## config.mk

```make
export PLATFORM = asap7
export DESIGN_NAME = cfg_readback_rx
export DESIGN_NICKNAME = d
export VERILOG_FILES = /design/src/rtl/cfg_readback_rx.sv
export SDC_FILE = /design/constraint.sdc
export NUM_CORES = 1
export LEC_CHECK = 0
export ABC_CLOCK_PERIOD_IN_PS = 280
export BUFFER_PORTS_ARGS = -buffer_cell BUFx2_ASAP7_75t_R
export CAP_MARGIN = 25
export CORE_MARGIN = 1
export CORE_UTILIZATION = 45
export CORNER = TC
export DETAILED_ROUTE_END_ITERATION = 8
export MAX_ROUTING_LAYER = M5
export PLACE_DENSITY = 0.78
export SLEW_MARGIN = 40
export SYNTH_ARGS = -nofsm -noshare
export SYNTH_HDL_FRONTEND = slang
export SYNTH_SLANG_ARGS = --single-unit
export TNS_END_PERCENT = 1
```

## constraint.sdc

```tcl
# times in ps, capacitances in fF
create_clock -name CLK -period 280 [get_ports CLK]
set_input_delay 56 -clock CLK [delete_from_list [all_inputs] [get_ports CLK]]
set_output_delay 56 -clock CLK [all_outputs]
set_load 1 [all_outputs]
```

## src/rtl/cfg_readback_rx.sv

```systemverilog
// Readback receiver: deserializes SEL-framed SDO bits into words.
// Optional CRC-8 residue check enabled by READBACK_CRC_EN.
module cfg_readback_rx #(
    parameter int FRAME_BITS = 104,
    parameter int WORD_W     = 8,
    parameter int MSB_FIRST  = 1,
    localparam int CW        = $clog2(FRAME_BITS + 1)
) (
    input  logic              CLK,
    input  logic              RST_N,
    input  logic              SEL,
    input  logic              SDO,
    input  logic              BIT_STB,
    output logic [WORD_W-1:0] RX_DATA,
    output logic              RX_VALID,
    input  logic              RX_READY,
    output logic [CW-1:0]     BIT_CNT,
    output logic              FRAME_DONE,
    output logic              ERR_LEN,
    output logic              ERR_OVR
`ifdef READBACK_CRC_EN
    ,
    output logic              CRC_OK
`endif
);

    localparam int IW = $clog2(WORD_W + 1);
    localparam logic [CW-1:0] FB_C = CW'(FRAME_BITS);
    localparam logic [IW-1:0] WW_C = IW'(WORD_W);

    typedef enum logic [1:0] {
        S_IDLE,
        S_SHIFT,
        S_FLUSH,
        S_DONE
    } state_t;

    state_t            r_state;
    state_t            w_state_nxt;
    logic              r_sel_d;
    logic [CW-1:0]     r_bit_cnt;
    logic [IW-1:0]     r_idx;
    logic [WORD_W-1:0] r_shift;
    logic [WORD_W-1:0] r_rx_data;
    logic              r_rx_valid;
    logic              r_err_len;
    logic              r_err_ovr;

    logic              w_start;
    logic              w_take;
    logic              w_extra;
    logic              w_flush;
    logic [WORD_W-1:0] w_shift_nxt;
    logic [IW-1:0]     w_idx_inc;
    logic [IW-1:0]     w_pad_amt;
    logic [WORD_W-1:0] w_pad;
    logic              w_word_full;
    logic              w_complete;
    logic [WORD_W-1:0] w_word;
    logic              w_load;

    // Frame sequencing: start on SEL rise, flush on SEL fall, one-cycle done.
    always_comb begin
        w_state_nxt = r_state;
        w_start     = 1'b0;
        w_take      = 1'b0;
        w_extra     = 1'b0;
        w_flush     = 1'b0;
        unique case (r_state)
            S_IDLE: begin
                if (SEL && !r_sel_d) begin
                    w_state_nxt = S_SHIFT;
                    w_start     = 1'b1;
                end
            end
            S_SHIFT: begin
                if (!SEL) begin
                    w_state_nxt = S_FLUSH;
                end else if (BIT_STB) begin
                    if (r_bit_cnt < FB_C) w_take = 1'b1;
                    else w_extra = 1'b1;
                end
            end
            S_FLUSH: begin
                w_state_nxt = S_DONE;
                w_flush     = 1'b1;
            end
            S_DONE: w_state_nxt = S_IDLE;
            default: w_state_nxt = S_IDLE;
        endcase
    end

    assign w_shift_nxt = (MSB_FIRST != 0) ? {r_shift[WORD_W-2:0], SDO}
                                          : {SDO, r_shift[WORD_W-1:1]};
    assign w_idx_inc   = r_idx + 1'b1;
    assign w_pad_amt   = WW_C - r_idx;
    assign w_pad       = (MSB_FIRST != 0) ? (r_shift << w_pad_amt)
                                          : (r_shift >> w_pad_amt);
    assign w_word_full = w_take && (w_idx_inc == WW_C);
    assign w_complete  = w_word_full || (w_flush && (r_idx != '0));
    assign w_word      = w_flush ? w_pad : w_shift_nxt;
    assign w_load      = w_complete && (!r_rx_valid || RX_READY);

    // State register and SEL edge history (sel_d resets high).
    always_ff @(posedge CLK or negedge RST_N) begin
        if (!RST_N) begin
            r_state <= S_IDLE;
            r_sel_d <= 1'b1;
        end else begin
            r_state <= w_state_nxt;
            r_sel_d <= SEL;
        end
    end

    // Bit capture, word index and sticky error flags for the current frame.
    always_ff @(posedge CLK or negedge RST_N) begin
        if (!RST_N) begin
            r_bit_cnt <= '0;
            r_idx     <= '0;
            r_shift   <= '0;
            r_err_len <= 1'b0;
            r_err_ovr <= 1'b0;
        end else if (w_start) begin
            r_bit_cnt <= '0;
            r_idx     <= '0;
            r_shift   <= '0;
            r_err_len <= 1'b0;
            r_err_ovr <= 1'b0;
        end else begin
            if (w_take) begin
                r_shift   <= w_shift_nxt;
                r_bit_cnt <= r_bit_cnt + 1'b1;
                r_idx     <= w_word_full ? '0 : w_idx_inc;
            end
            if (w_extra || (w_flush && (r_bit_cnt != FB_C))) r_err_len <= 1'b1;
            if (w_complete && !w_load) r_err_ovr <= 1'b1;
        end
    end

    // Holding register: load a finished word if free or draining this cycle.
    always_ff @(posedge CLK or negedge RST_N) begin
        if (!RST_N) begin
            r_rx_data  <= '0;
            r_rx_valid <= 1'b0;
        end else if (w_load) begin
            r_rx_data  <= w_word;
            r_rx_valid <= 1'b1;
        end else if (r_rx_valid && RX_READY) begin
            r_rx_valid <= 1'b0;
        end
    end

`ifdef READBACK_CRC_EN
    logic [7:0] r_crc;
    logic       r_crc_ok;
    logic       w_fb;

    assign w_fb = r_crc[7] ^ SDO;

    // CRC-8 (poly 0x07) over accepted bits; residue zero means intact frame.
    always_ff @(posedge CLK or negedge RST_N) begin
        if (!RST_N) begin
            r_crc    <= '0;
            r_crc_ok <= 1'b0;
        end else if (w_start) begin
            r_crc    <= '0;
            r_crc_ok <= 1'b0;
        end else begin
            if (w_take) r_crc <= {r_crc[6:0], 1'b0} ^ (w_fb ? 8'h07 : 8'h00);
            if (r_state == S_DONE) r_crc_ok <= (r_crc == 8'h00);
        end
    end

    assign CRC_OK = r_crc_ok;
`endif

    assign RX_DATA    = r_rx_data;
    assign RX_VALID   = r_rx_valid;
    assign BIT_CNT    = r_bit_cnt;
    assign FRAME_DONE = (r_state == S_DONE);
    assign ERR_LEN    = r_err_len;
    assign ERR_OVR    = r_err_ovr;

endmodule

```

## asap7_excerpts/config.mk

```make
# Excerpt of asap7/config.mk
# A value set with ?= is a default, which the design's own settings replace.
export DONT_USE_CELLS          = *x1p*_ASAP7* *xp*_ASAP7*
export DONT_USE_CELLS          += SDF* ICG*
export PLACE_DENSITY ?= 0.60
export MIN_ROUTING_LAYER       ?= M2
export MIN_CLK_ROUTING_LAYER   ?= M4
export MAX_ROUTING_LAYER       ?= M7
```

## asap7_excerpts/tech.lef

```lef
# Excerpt of asap7/lef/asap7_tech_1x_201209.lef
LAYER M1
  TYPE ROUTING ;
  DIRECTION VERTICAL ;
  PITCH 0.036 ;
  WIDTH 0.018 ;
END M1
LAYER M2
  TYPE ROUTING ;
  DIRECTION HORIZONTAL ;
  WIDTH 0.018 ;
  PITCH 0.045 0.036 ;
END M2
LAYER M3
  TYPE ROUTING ;
  DIRECTION VERTICAL ;
  PITCH 0.036 ;
  WIDTH 0.018 ;
END M3
LAYER M4
  TYPE ROUTING ;
  DIRECTION HORIZONTAL ;
  PITCH 0.048 ;
  WIDTH 0.024 ;
END M4
LAYER M5
  TYPE ROUTING ;
  DIRECTION VERTICAL ;
  PITCH 0.048 ;
  WIDTH 0.024 ;
END M5
LAYER M6
  TYPE ROUTING ;
  DIRECTION HORIZONTAL ;
  PITCH 0.064 ;
  WIDTH 0.032 ;
END M6
LAYER M7
  TYPE ROUTING ;
  DIRECTION VERTICAL ;
  PITCH 0.064 ;
  WIDTH 0.032 ;
  TYPE ROUTING ;
  DIRECTION VERTICAL ;
END M7
# Excerpt of asap7/lef/asap7sc7p5t_28_R_1x_220121a.lef
SITE asap7sc7p5t
  CLASS CORE ;
  SIZE 0.054 BY 0.270 ;
END asap7sc7p5t
```

## asap7_excerpts/setRC.tcl

```tcl
# Excerpt of asap7/setRC.tcl
# kohm/um and fF/um, for estimates until the routed wires are extracted.
set_layer_rc -layer M2 -resistance 4.62311E-02 -capacitance 1.84542E-01
set_layer_rc -layer M3 -resistance 3.63251E-02 -capacitance 1.53955E-01
set_layer_rc -layer M4 -resistance 2.03083E-02 -capacitance 1.89434E-01
set_layer_rc -layer M5 -resistance 1.93005E-02 -capacitance 1.71593E-01
set_layer_rc -layer M6 -resistance 1.18619E-02 -capacitance 1.76146E-01
set_layer_rc -layer M7 -resistance 1.25311E-02 -capacitance 1.47030E-01
set_wire_rc -signal -resistance 3.23151E-02 -capacitance 1.73323E-01
set_wire_rc -clock -resistance 5.13971E-02 -capacitance 1.44549E-01
```

## asap7_excerpts/cells.lib

```liberty
/* Excerpt of the cell library that the flow read, with its values unchanged. It holds, for a
   selection of cell families, the type with the most total area after synthesis (run 1). It also
   covers part of the worst setup path after layout (run 1). Delay tables are given for some arcs of
   that path, cut to the rows and columns near its slews and loads. Where several tables fit an
   arc's edges, the slowest sets its delay; tables that set no delay on this path are left out. All
   files have the units and conditions of the first. Other cells, attributes and tables are omitted.
   */
/* asap7/lib/NLDM/asap7sc7p5t_INVBUF_RVT_TT_nldm_220122.lib.gz */
library (asap7sc7p5t_INVBUF_RVT_TT_nldm_211120) {
  delay_model : table_lookup;
  capacitive_load_unit (1,ff);
  leakage_power_unit : "1pW";
  time_unit : "1ps";
  voltage_unit : "1V";
  input_threshold_pct_fall : 50;
  input_threshold_pct_rise : 50;
  nom_temperature : 25;
  nom_voltage : 0.7;
  output_threshold_pct_fall : 50;
  output_threshold_pct_rise : 50;
  slew_lower_threshold_pct_fall : 10;
  slew_lower_threshold_pct_rise : 10;
  slew_upper_threshold_pct_fall : 90;
  slew_upper_threshold_pct_rise : 90;
  operating_conditions (PVT_0P7V_25C) {
    process : 1;
    temperature : 25;
    voltage : 0.7;
  }
  cell (INVx1_ASAP7_75t_R) {
    area : 0.04374;
    leakage_power () {
      value : 51.1588;
    }
    pin (Y) {
      direction : output;
      function : "!A";
    }
    pin (A) {
      direction : input;
      capacitance : 0.619928;
    }
  }
}
/* asap7/lib/NLDM/asap7sc7p5t_OA_RVT_TT_nldm_211120.lib.gz */
library (asap7sc7p5t_OA_RVT_TT_nldm_211120) {
  lu_table_template (delay_template_7x7_x1) {
    variable_1 : input_net_transition;
    variable_2 : total_output_net_capacitance;
  }
  cell (OA211x2_ASAP7_75t_R) {
    area : 0.11664;
    leakage_power () {
      value : 158.446;
    }
    pin (Y) {
      direction : output;
      function : "(A1 * B * C) + (A2 * B * C)";
      timing () {
        related_pin : "B";
        timing_sense : positive_unate;
        timing_type : combinational;
        when : "(A1 * A2 * C)";
        cell_fall (delay_template_7x7_x1) {
          index_1 ("10, 20");
          index_2 ("1.44, 2.88");
          values ( \
            "36.8354, 40.8781", \
            "40.1358, 44.159" \
          );
        }
      }
    }
    pin (A1) {
      direction : input;
      capacitance : 0.488092;
    }
    pin (A2) {
      direction : input;
      capacitance : 0.516908;
    }
    pin (B) {
      direction : input;
      capacitance : 0.393812;
    }
    pin (C) {
      direction : input;
      capacitance : 0.404454;
    }
  }
}
/* asap7/lib/NLDM/asap7sc7p5t_SEQ_RVT_TT_nldm_220123.lib */
library (asap7sc7p5t_SEQ_RVT_TT_nldm_220123) {
  lu_table_template (delay_template_7x7) {
    variable_1 : input_net_transition;
    variable_2 : total_output_net_capacitance;
  }
  cell (DFFASRHQNx1_ASAP7_75t_R) {
    area : 0.37908;
    leakage_power () {
      value : 288.555;
    }
    pin (QN) {
      direction : output;
      function : "IQN";
      timing () {
        related_pin : "CLK";
        timing_sense : non_unate;
        timing_type : rising_edge;
        cell_fall (delay_template_7x7) {
          index_1 ("10, 20, 40");
          index_2 ("2.88, 5.76");
          values ( \
            "68.9454, 82.3745", \
            "72.3062, 85.7377", \
            "77.9739, 91.4094" \
          );
        }
      }
    }
    pin (CLK) {
      direction : input;
      capacitance : 0.462899;
    }
    pin (D) {
      direction : input;
      capacitance : 0.561679;
    }
    pin (RESETN) {
      direction : input;
      capacitance : 0.73979;
    }
    pin (SETN) {
      direction : input;
      capacitance : 1.07945;
    }
    ff (IQN,IQNN) {
      clear : "!SETN";
      clocked_on : "CLK";
      next_state : "!D";
      preset : "!RESETN";
    }
  }
}
/* asap7/lib/NLDM/asap7sc7p5t_SIMPLE_RVT_TT_nldm_211120.lib.gz */
library (asap7sc7p5t_SIMPLE_RVT_TT_nldm_211120) {
  lu_table_template (delay_template_7x7_x1) {
    variable_1 : input_net_transition;
    variable_2 : total_output_net_capacitance;
  }
  cell (AND3x1_ASAP7_75t_R) {
    area : 0.08748;
    pin (Y) {
      direction : output;
      function : "(A * B * C)";
      timing () {
        related_pin : "B";
        timing_sense : positive_unate;
        timing_type : combinational;
        cell_fall (delay_template_7x7_x1) {
          index_1 ("10, 20");
          index_2 ("0.72, 1.44");
          values ( \
            "16.3601, 19.0343", \
            "19.7583, 22.4385" \
          );
        }
      }
    }
    pin (A) {
      direction : input;
      capacitance : 0.589755;
    }
    pin (B) {
      direction : input;
      capacitance : 0.553015;
    }
    pin (C) {
      direction : input;
      capacitance : 0.55229;
    }
  }
  cell (NAND2x1_ASAP7_75t_R) {
    area : 0.08748;
    leakage_power () {
      value : 91.2355;
    }
    pin (Y) {
      direction : output;
      function : "(!A) + (!B)";
    }
    pin (A) {
      direction : input;
      capacitance : 0.990183;
    }
    pin (B) {
      direction : input;
      capacitance : 0.990331;
    }
  }
  cell (OR3x1_ASAP7_75t_R) {
    area : 0.08748;
    leakage_power () {
      value : 98.7865;
    }
    pin (Y) {
      direction : output;
      function : "(A) + (B) + (C)";
    }
    pin (A) {
      direction : input;
      capacitance : 0.591509;
    }
    pin (B) {
      direction : input;
      capacitance : 0.553062;
    }
    pin (C) {
      direction : input;
      capacitance : 0.553348;
    }
  }
  cell (OR4x1_ASAP7_75t_R) {
    area : 0.10206;
    pin (Y) {
      direction : output;
      function : "(A) + (B) + (C) + (D)";
      timing () {
        related_pin : "D";
        timing_sense : positive_unate;
        timing_type : combinational;
        cell_fall (delay_template_7x7_x1) {
          index_1 ("10, 20");
          index_2 ("0.72, 1.44, 2.88");
          values ( \
            "37.6846, 41.7428, 48.3407", \
            "39.549, 43.6281, 50.2253" \
          );
        }
      }
    }
    pin (A) {
      direction : input;
      capacitance : 0.596175;
    }
    pin (B) {
      direction : input;
      capacitance : 0.551855;
    }
    pin (C) {
      direction : input;
      capacitance : 0.547777;
    }
    pin (D) {
      direction : input;
      capacitance : 0.567232;
    }
  }
}
```

**Yosys cells after proc, flatten, opt, wreduce, memory -nomap -nowiden**

Index checks and enable logic that the tools add are counted.
W data, S select, Z words.

- Muxes and demuxes: 28
- Div/mod/pow operators: 0
- Shift operators: 1
- Magnitude comparators: 1
- Multipliers: 0
- $add $sub $neg: 3
- Bitwise gates (word level): 0
- Reductions and logical operators: 20
- Equality and inequality tests: 7

Operators by type and width:

| operator | number |
|---|---|
| $mux W8 | 3 |
| $mux W1 | 17 |
| $mux W7 | 2 |
| $mux W4 | 3 |
| $pmux W2 S4 | 1 |
| $reduce_bool A2 Y1 | 4 |
| $shl A8 B4 Y8 | 1 |
| $add A7 B1 Y7 const B | 1 |
| $logic_and A1 B1 Y1 | 7 |
| $lt A7 B7 Y1 const B | 1 |
| $ne A7 B7 Y1 const B | 1 |
| $add A4 B1 Y4 const B | 1 |
| $eq A2 B2 Y1 const B | 2 |
| $eq A4 B4 Y1 const B | 1 |
| $mux W2 | 2 |
| $ne A2 B2 Y1 const B | 2 |
| $reduce_bool A4 Y1 | 1 |
| $sub A4 B4 Y4 const A | 1 |
| $logic_not A1 Y1 | 3 |
| $logic_or A1 B1 Y1 | 3 |
| $eq A2 B1 Y1 const B | 1 |
| $logic_not A2 Y1 | 1 |
| $reduce_and A2 Y1 | 1 |

- Memory bits (writable): 0
- ROM bits: 0
- Memories kept: 0
- Flip-flop bits (word level): 33
- Bits in latches: 0
- Bits of input ports: 6
- Word-level logic and storage cells: 69
- Output and inout port bits: 19

**Depth between registers and ports, before layout**

Gate-level depths: netlist (run 1).

- Depth in word-level cells: 12
- Depth in mapped cells: 8
- Gate-level depth less buffers: 5

**Worst setup path after synthesis (run 1)**

No wires, ideal clock.

- Path type: reg2reg
- Start: register r_bit_cnt[4], in the netlist BIT_CNT[4]
- End: register r_rx_data[5], in the netlist RX_DATA[5]
- Clock period less this slack: 273.1 ps
- Stages on the path, launching flop included: 8
- Setup time: 28.0 ps
- Path buffers: 2
- Data required time: 252.0 ps
- Arrival time: 245.1 ps
- Slack: 6.9 ps
- Cell sequence: DFFASRHQNx1 AOI211x1 OR4x1 BUFx6f OA21x2 BUFx6f AO21x1 OAI22x1

- Longest elaborated chain between the ends: 8

RTL lines:

| element | line | RTL |
|---|---|---|
| start, declared | 41 | `logic [CW-1:0] r_bit_cnt;` |
| start signal, assigned | 132 | `r_bit_cnt <= r_bit_cnt + 1'b1;` |
| $lt A7 B7 Y1 | 80 | `if (r_bit_cnt < FB_C) w_take = 1'b1;` |
| $mux W1 | 80 |  |
| $mux W1 | 79 | `end else if (BIT_STB) begin` |
| $mux W1 | 77 | `if (!SEL) begin` |
| $mux W1 | 69 | `unique case (r_state)` |
| $logic_and A1 B1 Y1 | 99 | `assign w_word_full = w_take && (w_idx_inc == WW_C);` |
| $logic_or A1 B1 Y1 | 100 | `assign w_complete = w_word_full \|\| (w_flush && (r_idx != '0));` |
| $logic_and A1 B1 Y1 | 102 | `assign w_load = w_complete && (!r_rx_valid \|\| RX_READY);` |
| end signal, assigned | 146 | `r_rx_data <= w_word;` |
| end, declared | 44 | `logic [WORD_W-1:0] r_rx_data;` |

No other way between the ends.
A chain may end at the register's enable or synchronous reset.

**Worst setup path after layout (run 1)**

- Start: register r_idx[1]
- End: register r_rx_data[5], in the netlist RX_DATA[5]

- Longest elaborated chain between the ends: 5
- Elaborated cells on any way between the ends: 10
- Classes of those cells: add/sub: 2; eq/ne: 1; shift: 1; mux: 1; reduce/logical: 5

RTL lines:

| element | line | RTL |
|---|---|---|
| start, declared | 42 | `logic [IW-1:0] r_idx;` |
| start signal, assigned | 133 | `r_idx <= w_word_full ? '0 : w_idx_inc;` |
| branches (longest 5 deep; another with $sub A4 B4 Y4) | n/a |  |

Parallel ways; which one is timed is not known.

**Use of the excerpt's cells after synthesis (run 1)**

Cells by type:

| cell | number | area (sq um) |
|---|---|---|
| DFFASRHQNx1 | 33 | 12.510 |
| OA211x2 | 20 | 2.333 |
| INVx1 | 34 | 1.487 |
| NAND2x1 | 14 | 1.225 |
| OR3x1 | 12 | 1.050 |
| AND3x1 | 11 | 0.962 |
| OR4x1 | 7 | 0.714 |
| types not in the excerpt (24) | 90 | 9.798 |
| all cells | 221 | 30.079 |

**Cell delays on the worst setup path of the routed design (run 1)**

Loads are pin plus wire capacitance. Wire resistance can move a delay away from a plain table lookup.

- Path type: reg2reg
- Launch clock arrival: 50.5 ps

Arcs:

| cell | pins | edges | wire delay to the input (ps) | slew at the input (ps) | fanout | load capacitance (fF) | arc delay (ps) |
|---|---|---|---|---|---|---|---|
| DFFASRHQNx1 | CLK to QN | rise to fall | 0.0 | 30.8 | 6 | 4.21 | 81.4 |
| BUFx3 | A to Y | fall to fall | 0.4 | 48.7 | 9 | 6.03 | 36.3 |
| OR2x2 | B to Y | fall to fall | 0.7 | 20.0 | 2 | 1.08 | 26.5 |
| OA211x2 | B to Y | fall to fall | 0.1 | 10.4 | 1 | 0.60 | 34.6 |
| OR4x1 | D to Y | fall to fall | 0.0 | 12.6 | 1 | 0.66 | 37.8 |
| AND3x1 | B to Y | fall to fall | 0.1 | 13.5 | 1 | 1.21 | 19.3 |
| OAI22x1 | B1 to Y | fall to rise | 0.1 | 11.7 | 1 | 0.61 | 13.5 |

- Arrival time: 301.3 ps
- Data required time: 312.2 ps
- Slack: 10.9 ps

==> impl_metrics.json, run 1 <==
{
  "relSlewSlack_pct": 55.27,
  "final_common_cell": "INVx1",
  "period_needed_ps": 269.1,
  "grt_pass1_vias": 1964,
  "yosys-top-cells-area": "DFFASRHQNx1 (42%), OA211x2 (7.8%), INVx1 (4.9%)",
  "vias": 2201,
  "design.core.area_sq_um": 63.42,
  "grt_start_max_net_pins": 34,
  "wl_per_cell_um": 1.527,
  "max_cap_viol_count": 0,
  "r2r_cells": 6,
  "netlist_area_sq_um": 30.08,
  "numCtsBuffers": 5,
  "timing.final.max_slew_violations": 0,
  "hold_depth": 2,
  "synth_compound_gate_area_share_pct": 22.78,
  "reg2reg_slack_ps": 11,
  "critPathMaxFanout": 9,
  "setup_viol": 0,
  "place_area_sq_um": 35.39,
  "cts_tree": "built",
  "portBuffers": 24,
  "grt_busiest_layer": "M2",
  "start_kind": "flop",
  "ys_seq_elements": 33,
  "diodes": 0,
  "first_pass_iters": 4,
  "worstHoldStart": "RX_READY",
  "yosysTopAreaCell": "DFFASRHQNx1",
  "max_freq_mhz": 3716,
  "dpl.hpwl_um": 411.3,
  "cp.required_ps": 312,
  "drc_errors": 0,
  "root_buffer": "BUFx2",
  "rr_startpoint": "r_idx[1]",
  "fin_util_pct": 57.47,
  "wirelength_um": 533,
  "rsz0062_at_grt": "no",
  "grt_usage_pct": 8.663,
  "synthAdderAreaFrac_pct": 0,
  "worst_hold_path.endpoint": "RX_VALID",
  "clockBufferDepth": 2,
  "fin_crit_sh_pct": 96.12,
  "overflow": 0,
  "synthCells": 221,
  "synthFlopType": "DFFASRHQNx1",
  "async_flop_share_pct": 100.0,
  "m3_usage_pct": 12.66,
  "status": "finished, final reports clean",
  "fin_setup_tns_ps": 0,
  "ys_seq_area_share_pct": 41.59,
  "dieArea_sq_um": 103.5,
  "p_leak_nw": 26.33,
  "synthSimpleGateAreaFrac_pct": 21.72,
  "die_w_um": 10.18,
  "die_h_um": 10.18,
  "power_density_nw_per_um2": 22060,
  "critPathKind": "flop to flop",
  "rows": 29,
  "tightestPinTransition_ps": 143.1,
  "final_cell_mix": "INVx1 (34), DFFASRHQNx1 (33), TIEHIx1 (33), BUFx2 (29)",
  "synth_xor_area_share_pct": 3.878,
  "synth_comb_area_leader": "compound AO/OA/AOI/OAI gates",
  "grt_first_pass_wirelength_um": 880,
  "io_pins": 25,
  "ys.warnings.count": 1,
  "postLayoutCellArea_sq_um": 36.45,
  "skew_ps": 4.385,
  "synthDistinctLibCells": 31,
  "ir_drop_mv": 4.122,
  "synth_top_area_share_pct": 41.59,
  "use_m4_pct": 2.015,
  "r2r-end": "RX_DATA[5]",
  "gp_congestion": 0.6149,
  "syn2layout_area_growth_pct": 21.18,
  "critPathArrivalTime_ps": 301,
  "detail-route-antenna-nets": 0,
  "initialDrtViolationCount": 51,
  "start_util_pct": 47.43,
  "h-tree-depth": 2,
  "grt_use_m2_pct": 15.12,
  "final_nets": 296,
  "cts.clk_slew.worst_paths_ps": 31,
  "layout-drive-gt1-share_pct": 35.74,
  "routed_via_density": 6.307,
  "clk_latency_ps": 51,
  "worstSetupEndpointType": "flop",
  "syn_avg_cell_area_sq_um": 0.1361,
  "clock-sinks": 33,
  "hold_viol_final": 0,
  "min_path_type": "input port to flop"
}
flip-flops by register name, summed over array words and instances (netlist names):
name,cells
ERR_LEN,1
r_shift,8
r_state,2
r_sel_d,1
RX_VALID,1
r_idx,4
ERR_OVR,1
RX_DATA,8
BIT_CNT,7
critical path, cell delays in order (launching register included):
cell and delay [ps]:
DFFASRHQNx1 81, BUFx3 36, OR2x2 26, OA211x2 35
OR4x1 38, AND3x1 19, OAI22x1 14
cell type report:
| type | count | area, sq um |
|---|---|---|
| tap | 58 | 1.691 |
| inverter | 34 | 1.487 |
| fill | 326 | 26.97 |
| timing repair buffer | 46 | 3.791 |
| multi-input combinational | 137 | 14.61 |
| tie | 33 | 1.443 |
| sequential | 33 | 12.51 |
| clock buffer | 8 | 0.9185 |
routing by layer:
metal	share of wire [%]	up-vias	wire length, um
M7	0	-	0
M6	0	0	0
M5	3.9	0	21
M4	9.2	24	49
M3	49	118	261
M2	38	1205	200
M1	-	854	-
synth_stat cells (4+ instances only):
| cell type | n |
|---|---|
| AO21x1 | 11 |
| INVx1 | 34 |
| AOI21x1 | 7 |
| OR3x1 | 12 |
| OA21x2 | 6 |
| DFFASRHQNx1 | 33 |
| NAND2x1 | 14 |
| BUFx2 | 8 |
| AND3x1 | 11 |
| NOR2x1 | 5 |
| OR2x2 | 8 |
| BUFx3 | 4 |
| OR4x1 | 7 |
| AND2x2 | 8 |
| OAI21x1 | 6 |
| OA211x2 | 20 |
| XNOR2x2 | 4 |
kinds of logic (layout without fill, tap and decap cells):
logic type / count (synthesis) / count (layout)
simple gates: 71 / 71
buf+inv: 50 / 88
other cells: 1 / 33
xor+xnor: 7 / 7
compound gates: 59 / 59
flops: 33 / 33
power by group:
group	switching (mW)	total [mW]	internal [mW]
registers	0.0552	0.260	0.205
clock network	0.0465	0.103	0.0568
logic	0.208	0.441	0.233
timing repair:
action | CTS | global route
resized for setup | 0 | 1
setup buffers | 0 | 1
setup endpoints to repair | 0 | 11
hold buffers | 0 | 0
worst max-delay path by stage:
| stage | startpoint | end | slack, ps | depth (start not counted) |
|---|---|---|---|---|
| 3_3_place_gp | SEL | BIT_CNT[4] | 8 | 7 |
| 5_1_grt | r_idx[1] | RX_DATA[5] | 0.2 | 6 |
| 4_1_cts | BIT_CNT[4] | r_idx[0] | 3 | 6 |
| 6_report | r_idx[1] | RX_DATA[5] | 11 | 6 |
| 2_1_floorplan | BIT_CNT[4] | RX_DATA[5] | 7 | 7 |
| 3_5_place_dp | SEL | BIT_CNT[4] | 6 | 7 |
stage by stage:
stage               setup WS (ps)  power, mW  std cells  hold slack [ps]
global placement            7.740     0.6958        340            57.25
floorplan                   6.879     0.6173        253            29.33
CTS                         3.101     0.8030        348            11.51
global route               0.1674     0.8365        349            10.84
finish                      10.88     0.8041        349            13.27
detailed placement          5.575     0.7014        340            57.68
Power figures use the tool's default switching activity.
==> inputs of run 2 (changes only) <==
ABC_AREA = 1   (was unset)
ABC_CLOCK_PERIOD_IN_PS = unset   (was 280)
CORE_UTILIZATION = 48   (was 45)
PLACE_DENSITY = 0.81   (was 0.78)
==> impl_metrics.json, run 2 <==
{
  "wirelength_um": 528,
  "drc_errors": 0,
  "critPathKind": "flop to flop",
  "ctsHoldBuffers": 0,
  "critPathMostFrequentCell": "NAND2x1",
  "synth_top_area_share_pct": 40.11,
  "timing.final.max_slew_violations": 0,
  "design.core.area_sq_um": 62.58,
  "die_h_um": 10.06,
  "path_cells": "INVx2 -> AND3x2 -> NAND2x1 -> NOR2x2 -> NAND2x1 -> NAND2x1 -> AND3x1",
  "ys_top_cells_by_count": "INVx1 (40), DFFASRHQNx1 (33), NOR2x1 (25)",
  "cts.clk_slew.worst_paths_ps": 29,
  "h-tree-depth": 2,
  "cts_tree": "built",
  "initialDrtViolationCount": 31,
  "critPathLaunch": "r_state[0]",
  "fin_util_pct": 59.41,
  "start_kind": "flop",
  "cp.required_ps": 314,
  "grt_first_pass_wirelength_um": 900,
  "rr_startpoint": "r_state[0]",
  "clockBufferDepth": 2,
  "setup_viol": 0,
  "fin_setup_tns_ps": 0,
  "ctsResizeCount": 0,
  "design_power_total_uw": 713.0,
  "synthDistinctLibCells": 30,
  "period_needed_ps": 269.0,
  "root_buffer": "BUFx2",
  "status": "finished, final reports clean",
  "ys_seq_area_share_pct": 40.11,
  "ir_drop_mv": 4.807,
  "final_nets": 311,
  "dpl.hpwl_um": 430.1,
  "grt_start_max_net_pins": 34,
  "final_cell_mix": "INVx1 (40), DFFASRHQNx1 (33), TIEHIx1 (33), BUFx2 (30), NOR2x1 (25)",
  "max_freq_mhz": 3717,
  "relSlewSlack_pct": 54.68,
  "worstSetupEndpointType": "flop",
  "start_util_pct": 49.84,
  "yosys-top-cells-area": "DFFASRHQNx1 (40%), AOI21x1 (8.2%), OAI21x1 (7.9%)",
  "p_leak_nw": 26.39,
  "clock-sinks": 33,
  "syn_avg_cell_area_sq_um": 0.1327,
  "slowest_delay_ps": 69,
  "detail-route-antenna-nets": 0,
  "portBuffers": 24,
  "tightestPinTransition_ps": 145.0,
  "gp_congestion": 0.5376,
  "diodes": 0,
  "min_path_type": "input port to flop",
  "dieArea_sq_um": 101.2,
  "routed_via_density": 5.879,
  "syn2layout_area_growth_pct": 19.21,
  "netlist_area_sq_um": 31.19,
  "ys.warnings.count": 1,
  "clk_latency_ps": 50,
  "grt_usage_pct": 8.985,
  "final_common_cell": "INVx1",
  "rsz0062_at_grt": "no",
  "vias": 2134,
  "max_cap_viol_count": 0,
  "layout-drive-gt1-share_pct": 21.97,
  "worstHoldStart": "SEL",
  "overflow": 0,
  "synthFlopType": "DFFASRHQNx1",
  "critPathMaxFanout": 17,
  "power_density_nw_per_um2": 19180,
  "synthMostInstantiatedCell": "INVx1",
  "hold_viol_final": 0,
  "fin_crit_sh_pct": 96.08,
  "grt_pass1_vias": 1977,
  "critPathArrivalTime_ps": 303,
  "synthCells": 235,
  "ys_seq_elements": 33,
  "io_pins": 25,
  "die_w_um": 10.06,
  "skew_ps": 4.734,
  "wl_per_cell_um": 1.455,
  "async_flop_share_pct": 100.0,
  "yosysTopAreaCell": "DFFASRHQNx1",
  "numCtsBuffers": 5,
  "rows": 29,
  "critPathSlowestCell": "DFFASRHQNx1",
  "cts_setup_buffers": 0,
  "first_pass_iters": 2
}
[run 2: layer usage]
| layer | part of all wire [%] | track usage [%] | wire [um] | up-vias |
|---|---|---|---|---|
| M1 | - | - | - | 857 |
| M2 | 39 | 15.66 | 208 | 1179 |
| M3 | 50 | 13.39 | 262 | 81 |
| M4 | 7.8 | 2.311 | 41 | 17 |
| M5 | 3.0 | 2.494 | 16 | 0 |
| M6 | 0 | - | 0 | 0 |
| M7 | 0 | - | 0 | - |
[run 2: worst max-delay path, delay by kind of cell, from the launching register on]
family / cells / cell delay (ps)
buf+inv: 1 / 16
simple gates: 6 / 165
flops: 1 / 69
[run 2: cells by family after synthesis]
logic type,synth area share [%]
and+or+nand+nor,28.47
AOI/OAI and AO/OA,22.21
buffers and inverters,8.555
DFF,40.11
xor gates and xnor gates,0.5143
other,0.1403
[run 2: cell type report]
class,instances,area [sq um]
fill,357,25.40
multi-input combinational,150,15.97
sequential,33,12.51
timing repair buffer,37,2.887
inverter,45,2.070
tap,58,1.691
tie,33,1.443
clock buffer,7,0.6124
[run 2: power by group]
group / leakage [nW] / total (mW) / internal [mW] / switching, mW
combinational: 20.7 / 0.430 / 0.166 / 0.264
clock: 0.648 / 0.0764 / 0.0336 / 0.0428
sequential: 5.09 / 0.207 / 0.170 / 0.0367
total: 26.4 / 0.713 / 0.369 / 0.344
[run 2: metrics by stage]
stage / setup WS [ps] / hold WS (ps) / cell area (sq um) / instances
6_report: 10.97 / 6.954 / 37.18 / 363
5_1_grt: 0.5310 / 1.767 / 37.18 / 363
4_1_cts: 11.62 / 3.978 / 37.18 / 363
3_5_place_dp: 12.06 / 58.62 / 36.57 / 356
3_3_place_gp: 13.90 / 58.31 / 36.57 / 356
2_1_floorplan: 10.67 / 29.33 / 32.59 / 267
[run 2: path summary, 6_finish.rpt]
path,end,slack [ps],depth (start not counted)
min in group asynchronous,BIT_CNT[2],27,1
setup reg to reg,BIT_CNT[4],11,7
setup / recovery,BIT_CNT[4],11,7
hold / removal,r_sel_d,7,1
hold reg to reg,ERR_OVR,56,1
max in group asynchronous,r_sel_d,187,1
==> inputs of run 3 (changes only) <==
BUFFER_PORTS_ARGS = unset   (was -buffer_cell BUFx2_ASAP7_75t_R)
DONT_BUFFER_PORTS = 1   (was unset)
PLACE_DENSITY = 0.78   (was 0.81)
==> impl_metrics.json, run 3 (synthesized netlist as in run 2, its figures left out) <==
{
  "worst_hold_path.endpoint": "r_state[0]",
  "rows": 29,
  "grt_start_max_net_pins": 34,
  "clock-sinks": 33,
  "critPathMaxFanout": 6,
  "period_needed_ps": 266.3,
  "setup_viol": 0,
  "clk_latency_ps": 53,
  "io_pins": 25,
  "final_common_cell": "INVx1",
  "critPathArrivalTime_ps": 302,
  "design_power_total_uw": 696.5,
  "start_kind": "flop",
  "die_w_um": 10.06,
  "grt_first_pass_wirelength_um": 909,
  "p_seq_share_pct": 29.8,
  "tightestPinTransition_ps": 146.6,
  "cp.required_ps": 316,
  "design.core.area_sq_um": 62.58,
  "critPathKind": "flop to flop",
  "portBuffers": 0,
  "slowest_delay_ps": 72,
  "grt_pass1_vias": 2009,
  "grt_usage_pct": 9.317,
  "syn2layout_area_growth_pct": 14.87,
  "die_h_um": 10.06,
  "place_inst": 331,
  "fin_setup_tns_ps": 0,
  "internal-power_uw": 348.7,
  "ir_drop_mv": 3.747,
  "layout-drive-gt1-share_pct": 16.43,
  "power_frac_clock_pct": 12.1,
  "rsz0062_at_grt": "no",
  "diodes": 0,
  "cts.clk_slew.worst_paths_ps": 34,
  "drc_errors": 0,
  "dpl.hpwl_um": 436.3,
  "detail-route-antenna-nets": 0,
  "critPathSlowestCell": "DFFASRHQNx1",
  "overflow": 0,
  "p_leak_nw": 24.51,
  "hold_depth": 1,
  "final_cell_count_no_fill": 344,
  "crit_buf_inv": 2,
  "p_sw_uw": 347.7,
  "status": "finished, final reports clean",
  "swShare_pct": 49.93,
  "numCtsBuffers": 5,
  "worstSetupEndpointType": "flop",
  "timing.final.max_slew_violations": 0,
  "relSlewSlack_pct": 54.20,
  "max_cap_viol_count": 0,
  "final_nets": 291,
  "max_freq_mhz": 3756,
  "critPathMostFrequentCell": "OAI21x1",
  "gp_congestion": 0.5824,
  "routed_via_density": 6.038,
  "critPathTopFamily": "simple AND/OR/NAND/NOR gates",
  "clockBufferDepth": 2,
  "worstHoldStart": "SEL",
  "dieArea_sq_um": 101.2,
  "r2r-end": "RX_DATA[4]",
  "final_cell_mix": "INVx1 (40), DFFASRHQNx1 (33), TIEHIx1 (33), NOR2x1 (26), AOI21x1 (22)",
  "min_path_type": "input port to flop",
  "initialDrtViolationCount": 32,
  "vias": 2077,
  "fin_crit_sh_pct": 95.09,
  "wirelength_um": 553,
  "hold_viol_final": 0,
  "first_pass_iters": 3,
  "rr_startpoint": "BIT_CNT[6]",
  "power_density_nw_per_um2": 19440,
  "h-tree-depth": 2,
  "start_util_pct": 49.84,
  "cts_tree": "built",
  "combinationalPowerShare_pct": 58.2,
  "skew_ps": 4.968,
  "reg2reg_slack_ps": 14,
  "path_cells": "NOR2x1 -> OAI21x1 -> BUFx3 -> NAND3x2 -> OAI21x1 -> NAND2x2 -> INVx4 -> AOI21x1",
  "root_buffer": "BUFx2",
  "r2r_cells": 8,
  "wl_per_cell_um": 1.608,
  "ctsResizeCount": 0
}
## run 3: changes by cell type in the layout (fill, tap and decap cells not counted), sizes merged
cell and change:
INV +2, NOR2 +1, BUF -22
## run 3: metrics by stage
stage	cell area, sq um	util [%]	setup slack, ps	hold slack [ps]
2_1_floorplan	32.59	-	10.67	29.33
3_5_place_dp	34.73	55.50	10.81	33.05
5_1_grt	35.82	57.25	1.793	1.603
3_3_place_gp	34.73	55.50	16.04	33.24
6_report	35.82	57.25	13.74	6.339
4_1_cts	35.65	56.97	7.238	5.409
## run 3: what timing repair did
action,CTS,global route
hold buffers,3,0
setup buffers,0,1
endpoints found under the setup margin,0,11
hold endpoints to repair,34,0
## run 3: metal layers
metal / GRT usage, % / up-vias / share of wire, % / routed length [um]
M1: - / 819 / - / -
M4: 2.798 / 17 / 11 / 61
M6: - / 0 / 0 / 0
M5: 2.156 / 0 / 3.1 / 17
M7: - / - / 0 / 0
M2: 14.90 / 1127 / 35 / 192
M3: 15.02 / 114 / 51 / 281
## run 3: layout make-up
class / count / area (sq um)
Inverter: 45 / 2.070
Sequential cell: 33 / 12.51
Fill cell: 341 / 26.75
Multi-Input combinational cell: 151 / 16.05
Tie cell: 33 / 1.443
Clock inverter: 2 / 0.1604
Timing Repair Buffer: 16 / 1.356
Tap cell: 58 / 1.691
Clock buffer: 6 / 0.5395
## run 3: worst max-delay path by stage
stage | to | slack (ps) | cells past startpoint | from
detailed placement | BIT_CNT[3] | 11 | 7 | r_state[0]
global route | RX_DATA[4] | 2 | 8 | BIT_CNT[6]
CTS | BIT_CNT[3] | 7 | 7 | r_state[0]
global placement | BIT_CNT[3] | 16 | 7 | r_state[0]
finish | RX_DATA[4] | 14 | 8 | BIT_CNT[6]
floorplan | RX_DATA[1] | 11 | 6 | r_state[0]
## run 3: worst reg2reg max path, delay by kind of cell, from the launching register on
family	cells	stage delay, ps
simple gates	3	82
flops	1	71
compound gates	3	54
buf+inv	2	42
## run 3: power groups by stage
stage	Sequential (mW)	Clock, mW	Combinational, mW
after detailed placement	0.212	0	0.401
after floorplan	0.209	0	0.350
final	0.207	0.0840	0.405
after CTS	0.207	0.0849	0.405
after global routing	0.210	0.0894	0.427
after global placement	0.211	0	0.398
